===== src/rtl/bram_arb_pkg.sv =====
// Shared types and widths for the two-requester single-port BRAM arbiter.
package bram_arb_pkg;

    typedef enum logic [1:0] {
        OWN_NONE = 2'd0,
        OWN_R0   = 2'd1,
        OWN_R1   = 2'd2
    } owner_e;

    localparam int STROBE_W = 8;
    localparam int CNT_W    = 4;

endpackage


===== src/rtl/rr_grant2.sv =====
// Combinational 2-way round-robin grant with a bounded burst per owner.
module rr_grant2
    import bram_arb_pkg::*;
#(
    parameter int MAX_BURST = 4
) (
    input  logic [1:0]       valid_i,
    input  owner_e           owner_i,
    input  logic [CNT_W-1:0] cnt_i,
    input  logic             last_i,
    output logic [1:0]       grant_o
);

    logic burst_left;

    assign burst_left = (cnt_i < CNT_W'(MAX_BURST));

    always_comb begin
        grant_o = 2'b00;
        case (valid_i)
            2'b01: grant_o = 2'b01;
            2'b10: grant_o = 2'b10;
            2'b11: begin
                case (owner_i)
                    OWN_R0:  grant_o = burst_left ? 2'b01 : 2'b10;
                    OWN_R1:  grant_o = burst_left ? 2'b10 : 2'b01;
                    // Idle contention goes to whoever was not served last.
                    default: grant_o = last_i ? 2'b01 : 2'b10;
                endcase
            end
            default: grant_o = 2'b00;
        endcase
    end

endmodule


===== src/rtl/bram_sp_arbiter.sv =====
// Shares one single-port BRAM between two valid/ready requesters with bounded round-robin.
module bram_sp_arbiter
    import bram_arb_pkg::*;
#(
    parameter int BRAM_DATA_WIDTH = 80,
    parameter int BRAM_ADDR_WIDTH = 8,
    parameter int MAX_BURST       = 4
) (
    input  logic                       clk_i,
    input  logic                       rst_i,

    input  logic                       r0_valid_i,
    output logic                       r0_ready_o,
    input  logic                       r0_we_i,
    input  logic [STROBE_W-1:0]        r0_strobe_i,
    input  logic [BRAM_ADDR_WIDTH-1:0] r0_addr_i,
    input  logic [BRAM_DATA_WIDTH-1:0] r0_wdata_i,
    output logic                       r0_rvalid_o,
    output logic [BRAM_DATA_WIDTH-1:0] r0_rdata_o,

    input  logic                       r1_valid_i,
    output logic                       r1_ready_o,
    input  logic                       r1_we_i,
    input  logic [STROBE_W-1:0]        r1_strobe_i,
    input  logic [BRAM_ADDR_WIDTH-1:0] r1_addr_i,
    input  logic [BRAM_DATA_WIDTH-1:0] r1_wdata_i,
    output logic                       r1_rvalid_o,
    output logic [BRAM_DATA_WIDTH-1:0] r1_rdata_o,

    output logic                       bram_we_o,
    output logic [STROBE_W-1:0]        bram_write_strobe_o,
    output logic [BRAM_ADDR_WIDTH-1:0] bram_addr_o,
    output logic [BRAM_DATA_WIDTH-1:0] bram_din_o,
    input  logic [BRAM_DATA_WIDTH-1:0] bram_dout_i
);

    owner_e           owner_q, owner_d;
    logic             last_q, last_d;
    logic [CNT_W-1:0] cnt_q, cnt_d;
    logic [1:0]       rvalid_q, rvalid_d;
    logic [1:0]       grant_raw, grant;
    owner_e           grant_owner;

    rr_grant2 #(.MAX_BURST(MAX_BURST)) u_grant (
        .valid_i ({r1_valid_i, r0_valid_i}),
        .owner_i (owner_q),
        .cnt_i   (cnt_q),
        .last_i  (last_q),
        .grant_o (grant_raw)
    );

    // Nothing is accepted while reset is held.
    assign grant      = rst_i ? 2'b00 : grant_raw;
    assign r0_ready_o = grant[0];
    assign r1_ready_o = grant[1];

    always_comb begin
        bram_we_o           = 1'b0;
        bram_write_strobe_o = '0;
        bram_addr_o         = r0_addr_i;
        bram_din_o          = r0_wdata_i;
        if (grant[1]) begin
            bram_we_o           = r1_we_i;
            bram_write_strobe_o = r1_strobe_i;
            bram_addr_o         = r1_addr_i;
            bram_din_o          = r1_wdata_i;
        end else if (grant[0]) begin
            bram_we_o           = r0_we_i;
            bram_write_strobe_o = r0_strobe_i;
        end
    end

    always_comb begin
        owner_d     = OWN_NONE;
        cnt_d       = '0;
        last_d      = last_q;
        grant_owner = grant[1] ? OWN_R1 : OWN_R0;
        rvalid_d    = grant & ~{r1_we_i, r0_we_i};
        if (grant != 2'b00) begin
            owner_d = grant_owner;
            last_d  = grant[1];
            if (owner_q == grant_owner)
                cnt_d = (cnt_q == '1) ? cnt_q : cnt_q + 1'b1;
            else
                cnt_d = CNT_W'(1);
        end
    end

    always_ff @(posedge clk_i or posedge rst_i) begin
        if (rst_i) begin
            owner_q  <= OWN_NONE;
            last_q   <= 1'b1;
            cnt_q    <= '0;
            rvalid_q <= '0;
        end else begin
            owner_q  <= owner_d;
            last_q   <= last_d;
            cnt_q    <= cnt_d;
            rvalid_q <= rvalid_d;
        end
    end

    assign r0_rvalid_o = rvalid_q[0];
    assign r1_rvalid_o = rvalid_q[1];
    assign r0_rdata_o  = bram_dout_i;
    assign r1_rdata_o  = bram_dout_i;

endmodule


===== config.mk =====
export PLATFORM = asap7
export DESIGN_NAME = bram_sp_arbiter
export DESIGN_NICKNAME = d
export VERILOG_FILES = /design/src/rtl/bram_arb_pkg.sv /design/src/rtl/rr_grant2.sv /design/src/rtl/bram_sp_arbiter.sv
export SDC_FILE = /design/constraint.sdc
export NUM_CORES = 1
export LEC_CHECK = 0
export BUFFER_PORTS_ARGS = -buffer_cell BUFx2_ASAP7_75t_R
export CORE_AREA = 1.2 1.2 17.5 17.7
export CORNER = WC
export CTS_CLUSTER_SIZE = 30
export DETAILED_ROUTE_END_ITERATION = 8
export DIE_AREA = 0 0 18.7 18.9
export PLACE_DENSITY = 0.48
export SYNTH_ARGS = -nofsm -noshare
export SYNTH_HDL_FRONTEND = slang
export SYNTH_HIERARCHICAL = 1
export SYNTH_MINIMUM_KEEP_SIZE = 0
export SYNTH_SLANG_ARGS = --single-unit

===== constraint.sdc =====
# times in ps, capacitances in fF
create_clock -name clk_i -period 1740 [get_ports clk_i]
set_clock_uncertainty 20 [all_clocks]
set_input_delay 435 -clock clk_i [delete_from_list [all_inputs] [get_ports clk_i]]
set_output_delay 435 -clock clk_i [all_outputs]
set_load 2 [all_outputs]

==> results of run 1 <==
report_power, final:
| part | total [mW] | internal, mW | switching [mW] |
|---|---|---|---|
| Combinational | 0.0296 | 0.0151 | 0.0139 |
| Clock | 0.00454 | 0.00285 | 0.00169 |
| Sequential | 0.00391 | 0.00368 | 0.000219 |
worst max-delay path, stage by stage:
cell                  delay (ps)
BUFx2_ASAP7_75t_R             24
OA211x2_ASAP7_75t_R           43
AOI211x1_ASAP7_75t_R          48
NAND2x2_ASAP7_75t_R           90
BUFx3_ASAP7_75t_R            116
AO21x1_ASAP7_75t_R            59
BUFx2_ASAP7_75t_R             35
cell usage after synthesis (all sizes together):
master	n	share of area [%]
OA21	2	0.53
AND4	1	0.26
AO32	9	2.7
OA211	3	0.91
DFFASRHQN	9	8.9
BUF	203	39
AO221	1	0.42
INV	16	2.0
NOR2	3	0.68
AOI211	2	0.91
AO21	91	21
OR3	3	0.68
OR4	3	0.79
NAND2	3	0.83
TIEHI	1	0.11
AND3	92	21
flip-flops by register name (all words and copies together), names as in the netlist:
register / count
cnt_q: 4
owner_q: 2
rvalid_q: 2
last_q: 1
path summary, 6_finish.rpt:
path	start	endpoint	slack [ps]	depth (start not counted)
setup / recovery	r0_valid_i	bram_din_o[40]	405	7
hold / removal	last_q$_DFFE_PP1P_	last_q$_DFFE_PP1P_	89	2
hold reg to reg	last_q$_DFFE_PP1P_	last_q$_DFFE_PP1P_	89	2
setup reg to reg	owner_q[0]$_DFF_PP0_	cnt_q[1]$_DFFE_PP0P_	1149	10
max in group asynchronous	rst_i	last_q$_DFFE_PP1P_	1136	3
min in group asynchronous	rst_i	cnt_q[1]$_DFFE_PP0P_	465	3
cells in the final DEF (no fill, tap or decap):
cell / count
BUFx3_ASAP7_75t_R: 1
OR3x1_ASAP7_75t_R: 3
TIEHIx1_ASAP7_75t_R: 9
INVx1_ASAP7_75t_R: 12
OR4x1_ASAP7_75t_R: 3
DFFASRHQNx1_ASAP7_75t_R: 9
NAND2x1_ASAP7_75t_R: 2
AO221x2_ASAP7_75t_R: 1
INVx4_ASAP7_75t_R: 2
NAND2x2_ASAP7_75t_R: 1
INVx2_ASAP7_75t_R: 2
OA211x2_ASAP7_75t_R: 3
BUFx4_ASAP7_75t_R: 3
AND4x1_ASAP7_75t_R: 1
OA21x2_ASAP7_75t_R: 2
BUFx6f_ASAP7_75t_R: 1
AO32x1_ASAP7_75t_R: 9
AOI211x1_ASAP7_75t_R: 2
AO21x1_ASAP7_75t_R: 91
NOR2x1_ASAP7_75t_R: 3
AND3x1_ASAP7_75t_R: 92
BUFx5_ASAP7_75t_R: 1
BUFx2_ASAP7_75t_R: 301
routing by layer:
metal | global-route usage [%] | share of wire, %
M2 | 8.64 | 29
M3 | 8.31 | 36
M4 | 3.63 | 17
M5 | 3.74 | 14
M6 | 2.75 | 4.6
M7 | 0 | 0
metrics by stage:
step	setup WS [ps]	power, mW
after floorplan	557	0.0288
after global placement	409	0.0339
after detailed placement	407	0.0338
after CTS	407	0.0385
after global routing	382	0.0399
final	405	0.0380
area by class of cell:
class,instances,area share (%)
flip-flops and latches,9,6.81
multi-input cells,213,38.7
inverters,16,1.63
repair buffers,303,44.4
tie cells,9,0.786
clock buffers,4,0.757
well taps,120,6.98
cell families after synthesis:
family,after synthesis
AND/OR/NAND/NOR,105
flip-flops,9
other,1
AO/OA/AOI/OAI,108
buffers and inverters,219
==> impl_metrics.toml, run 1 <==
[final_layout]
fin_cells = 674
antenna-diode-count = 0
layout.core_utilization_pct = 19.0
final-seq-area_um2 = 3.41
multi_input_area_um2 = 19.4
syn_to_final_growth_pct = 30.1
fillers = 1164
drive_gt1_share_pct = 57.4
design.final.nets = 833
final_design_area_no_fill_um2 = 50.1

[yosys]
yosysSeqAreaShare_pct = 8.86
yosysWarningCount = 33
synth_simple_gate_area_share_pct = 24.1
syn_area_um2 = 38.5
synth-seq-cells = 9
synth-xor-area-share_pct = 0
syn_avg_cell_area_um2 = 0.0871
synthAdderAreaFrac_pct = 0
synth.lib_cells_used.distinct = 21
compound_gate_fraction_of_synth_area_pct = 26.2
synth_comb_area_leader = "buffers and inverters"
number_of_cells_produced_by_synthesis = 442

[clocking]
clock_tree.htree_level_count = 1
clock_tree.root_cell = "BUFx4_ASAP7_75t_R"
tritoncts.num_buffers = 3
cts_setup_buffers = 0
cts.hold.buffers_added = 0
clock_sink_count = 9
max-clock-path-buffers = 2
clk_pin_slew_ps = 22
clock_latency_ps = 67
cts_tree = "done"
cts.repair.resized = 0

[drt]
wl_m3_um = 604
detail_route.iter0.violations = 53
m4_wirelength_um = 284
wl_per_cell_um = 2.52
drt_pre_antenna_iters = 4
detail_route.vias_per_cell = 6.34
wirelength_um = 1700
routedLengthm2_um = 491
drc_errors = 0
postRouteAntennaNets = 0
via_count = 4270

[critical_path]
worst-endpoint-arrival_ps = 880
endpoint_kind = "output pin"
worstPathRequired_ps = 1285
crit_path_max_fanout = 50
critical_path_class = "input port to output pin"
cp-start-kind = "input port"

[sta]
timing_max_transition_violations_final = 0
setup_viol_count_final = 0
share_of_the_clock_period_used_by_the_worst_path_pct = 76.7
worst_hold_slack_ps = 89.2
grt_setup_unrepaired = "no"
slew_headroom_pct = 35.7
setup_tns_ps = 0
fin_crit_ps = 1335
tightest_slew_ps = 206
fmax_mhz = 749
hold_viol = 0

[floorplanning]
die-width_um = 18.7
std_cell_rows = 60
floorplan.core_area_um2 = 263
die_height_um = 18.9
die-area_um2 = 353
boundaryPins = 539
initial_utilization_pct = 14.6

[global_routing]
grt-ovfl-total = 0
grt_max_degree = 100
grt_pass1_vias = 4061
global_route.usage.total_pct = 5.15
grt_pass1_wl_um = 2330

[run_status]
status = "completed"

[placed_design]
port_buffers = 298
post-dp-hpwl_um = 1440
place_inst = 670
place.gp.congestion = 0.543
place_area_um2 = 49.7

[min_path]
hold_path.class = "flip-flop to flip-flop"

[pwr]
irDropWorstVdd_v = 0.000198
power_density_nw_per_um2 = 759
leakagePower_nw = 561

[job]
timing.max_cap.violations = 0
Power figures use the tool's default switching activity.
==> run 2: changes to the inputs <==
--- a/config.mk
+++ b/config.mk
@@ -5,13 +5,14 @@
 export SDC_FILE = /design/constraint.sdc
 export NUM_CORES = 1
 export LEC_CHECK = 0
+export ABC_AREA = 1
 export BUFFER_PORTS_ARGS = -buffer_cell BUFx2_ASAP7_75t_R
-export CORE_AREA = 1.2 1.2 17.5 17.7
+export CORE_AREA = 1.2 1.2 17.4 17.6
 export CORNER = WC
 export CTS_CLUSTER_SIZE = 30
 export DETAILED_ROUTE_END_ITERATION = 8
-export DIE_AREA = 0 0 18.7 18.9
-export PLACE_DENSITY = 0.48
+export DIE_AREA = 0 0 18.6 18.8
+export PLACE_DENSITY = 0.51
 export SYNTH_ARGS = -nofsm -noshare
 export SYNTH_HDL_FRONTEND = slang
 export SYNTH_HIERARCHICAL = 1
==> constraint.sdc (replaced) <==
# times in ps, capacitances in fF
create_clock -name clk_i -period 1160 [get_ports clk_i]
set_clock_uncertainty 20 [all_clocks]
set_input_delay 290 -clock clk_i [delete_from_list [all_inputs] [get_ports clk_i]]
set_output_delay 290 -clock clk_i [all_outputs]
set_load 2 [all_outputs]
==> impl_metrics.toml, run 2 <==
[run_status]
status = "completed"

[yosys]
syn_area_um2 = 40.2
synth.largest_area_cell = "BUFx2_ASAP7_75t_R"
yosys.cell_count.top_type = "BUFx2_ASAP7_75t_R"
post-synth-top-area-fraction_pct = 33.4
yosys-top-cells-area = "BUFx2_ASAP7_75t_R 33%, AND3x1_ASAP7_75t_R 20%, AO21x1_ASAP7_75t_R 19%"
yosysSeqAreaShare_pct = 8.49
synth_async_sr_flop_share_pct = 100
synth_top_flop_cell = "DFFASRHQNx1_ASAP7_75t_R"
yosysWarningCount = 33
synth_common_cells = "184 x BUFx2_ASAP7_75t_R, 90 x AND3x1_ASAP7_75t_R, 89 x AO21x1_ASAP7_75t_R"
syn_avg_cell_area_um2 = 0.0885
synth.lib_cells_used.distinct = 24
number_of_cells_produced_by_synthesis = 454
synth-seq-cells = 9

[pwr]
seq_power_share_pct = 9.0
leakagePower_nw = 590
power.switching_uw = 28.3
clock_power_share_pct = 10.3
irDropWorstVdd_v = 0.000267
internal_power_uw = 36.2
comb_power_share_pct = 80.7
power_density_nw_per_um2 = 1240
p_sw_share_pct = 43.5

[critical_path]
worst-endpoint-arrival_ps = 659
worstPathRequired_ps = 850
timing.reg2reg.setup_slack_ps = 532
critical_path.startpoint = "owner_q[0]$_DFF_PP0_"
cp-start-kind = "flip-flop"
endpoint_kind = "output pin"
crit_path_max_fanout = 39
crit-reg2reg-capture = "cnt_q[0]$_DFFE_PP0P_"
critical_path_class = "flip-flop to output pin"
regToRegStartpoint = "owner_q[0]$_DFF_PP0_"
depth_of_the_most_critical_reg_to_reg_path = 12

[floorplanning]
std_cell_rows = 60
initial_utilization_pct = 15.4
die_height_um = 18.8
floorplan.core_area_um2 = 262
die-width_um = 18.6
boundaryPins = 539
die-area_um2 = 350

[final_layout]
largest_register_ffs = 4
final_cell_mix = "302 x BUFx2_ASAP7_75t_R, 90 x AND3x1_ASAP7_75t_R, 89 x AO21x1_ASAP7_75t_R, 17 x INVx1_ASAP7_75t_R, 12 x NAND2x1_ASAP7_75t_R"
reg_top3 = "cnt_q x4, owner_q x2, rvalid_q x2"
layout_commonest_cell = "BUFx2_ASAP7_75t_R"
drive_gt1_share_pct = 55.9
design.final.nets = 860
registers.top_by_ff_count = "cnt_q"
antenna-diode-count = 0
syn_to_final_growth_pct = 31.1

[min_path]
hold_crit_start = "last_q$_DFFE_PP1P_"
hold_path.class = "flip-flop to flip-flop"
hold_depth = 2
hold-path-endpoint = "last_q$_DFFE_PP1P_"

[clocking]
clock_latency_ps = 67
cts_tree = "done"
clock_tree.root_cell = "BUFx4_ASAP7_75t_R"
clk_pin_slew_ps = 21
clock_sink_count = 9
cts.repair.resized = 0
clock_tree.htree_level_count = 1
cts.hold.buffers_added = 0
max-clock-path-buffers = 2
tritoncts.num_buffers = 3
cts_setup_buffers = 0

[placed_design]
place.gp.congestion = 0.578
post-dp-hpwl_um = 1410
port_buffers = 298

[drt]
postRouteAntennaNets = 0
detail_route.iter0.violations = 51
drt_pre_antenna_iters = 3
via_count = 4334
detail_route.vias_per_cell = 6.18
drc_errors = 0
wl_per_cell_um = 2.34
wirelength_um = 1640

[sta]
setup_tns_ps = 0
fin_crit_ps = 969
hold_viol = 0
setup_viol_count_final = 0
tightest_slew_ps = 223
worst_hold_slack_ps = 88.6
fmax_mhz = 1030
share_of_the_clock_period_used_by_the_worst_path_pct = 83.5
timing_max_transition_violations_final = 0
grt_setup_unrepaired = "no"
slew_headroom_pct = 30.2

[global_routing]
grt_max_degree = 50
grt_pass1_wl_um = 2280
grt_pass1_vias = 4080
global_route.usage.total_pct = 5.10
grt-ovfl-total = 0

[job]
timing.max_cap.violations = 0
-- run 2: cell type report --
class,instances,area (µm²)
Fill cell,1210,209
Sequential cell,9,3.41
Multi-Input combinational cell,233,21.5
Tie cell,9,0.394
Timing Repair Buffer,305,22.4
Clock buffer,4,0.379
Tap cell,120,3.50
Inverter,21,1.06
-- run 2: kinds of logic after synthesis --
group / Yosys count / synth area share, %
AO/OA/AOI/OAI: 112 / 26.3
buffers and inverters: 211 / 37.8
other: 1 / 0.109
flip-flops: 9 / 8.49
XOR/XNOR: 1 / 0.399
AND/OR/NAND/NOR: 120 / 26.9
-- run 2: stage by stage --
| stage | total power, mW | instances | worst slack, ps | utilization (%) | instance area, µm² |
|---|---|---|---|---|---|
| 2_1_floorplan | 0.0490 | 462 | 319 | - | 40.5 |
| 3_3_place_gp | 0.0592 | 697 | 204 | 20.0 | 52.3 |
| 3_5_place_dp | 0.0590 | 697 | 203 | 20.0 | 52.3 |
| 4_1_cts | 0.0659 | 701 | 192 | 20.1 | 52.7 |
| 5_1_grt | 0.0684 | 701 | 161 | 20.1 | 52.7 |
| 6_report | 0.0651 | 701 | 191 | 20.1 | 52.7 |
-- run 2: worst max path at each step --
stage | to | slack (ps)
after floorplan | bram_din_o[77] | 319
after global placement | bram_din_o[79] | 204
after detailed placement | bram_din_o[58] | 203
after CTS | bram_din_o[58] | 192
after global routing | bram_din_o[58] | 161
final | bram_din_o[58] | 191
-- run 2: critical path: stages (launching register included) --
cell	delay [ps]
DFFASRHQNx1_ASAP7_75t_R	106
INVx1_ASAP7_75t_R	84
NOR2x1_ASAP7_75t_R	46
NOR2x1_ASAP7_75t_R	24
NOR2x1_ASAP7_75t_R	22
OAI21x1_ASAP7_75t_R	47
BUFx2_ASAP7_75t_R	119
AND3x1_ASAP7_75t_R	63
AO21x1_ASAP7_75t_R	26
BUFx2_ASAP7_75t_R	31
-- run 2: power by group through the flow --
| stage | Combinational [mW] | Clock (mW) | Sequential (mW) |
|---|---|---|---|
| after global routing | 0.0553 | 0.00714 | 0.00592 |
| after detailed placement | 0.0530 | 0 | 0.00601 |
| after global placement | 0.0532 | 0 | 0.00601 |
| final | 0.0525 | 0.00670 | 0.00589 |
| after CTS | 0.0531 | 0.00685 | 0.00590 |
| after floorplan | 0.0430 | 0 | 0.00597 |
-- run 2: per-layer routing --
metal	global-route usage (%)	vias to the layer above	wire [µm]
M1	-	1606	-
M2	9.39	1930	503
M3	7.86	408	567
M4	3.53	259	283
M5	3.65	127	220
M6	2.15	4	66
M7	0	-	0
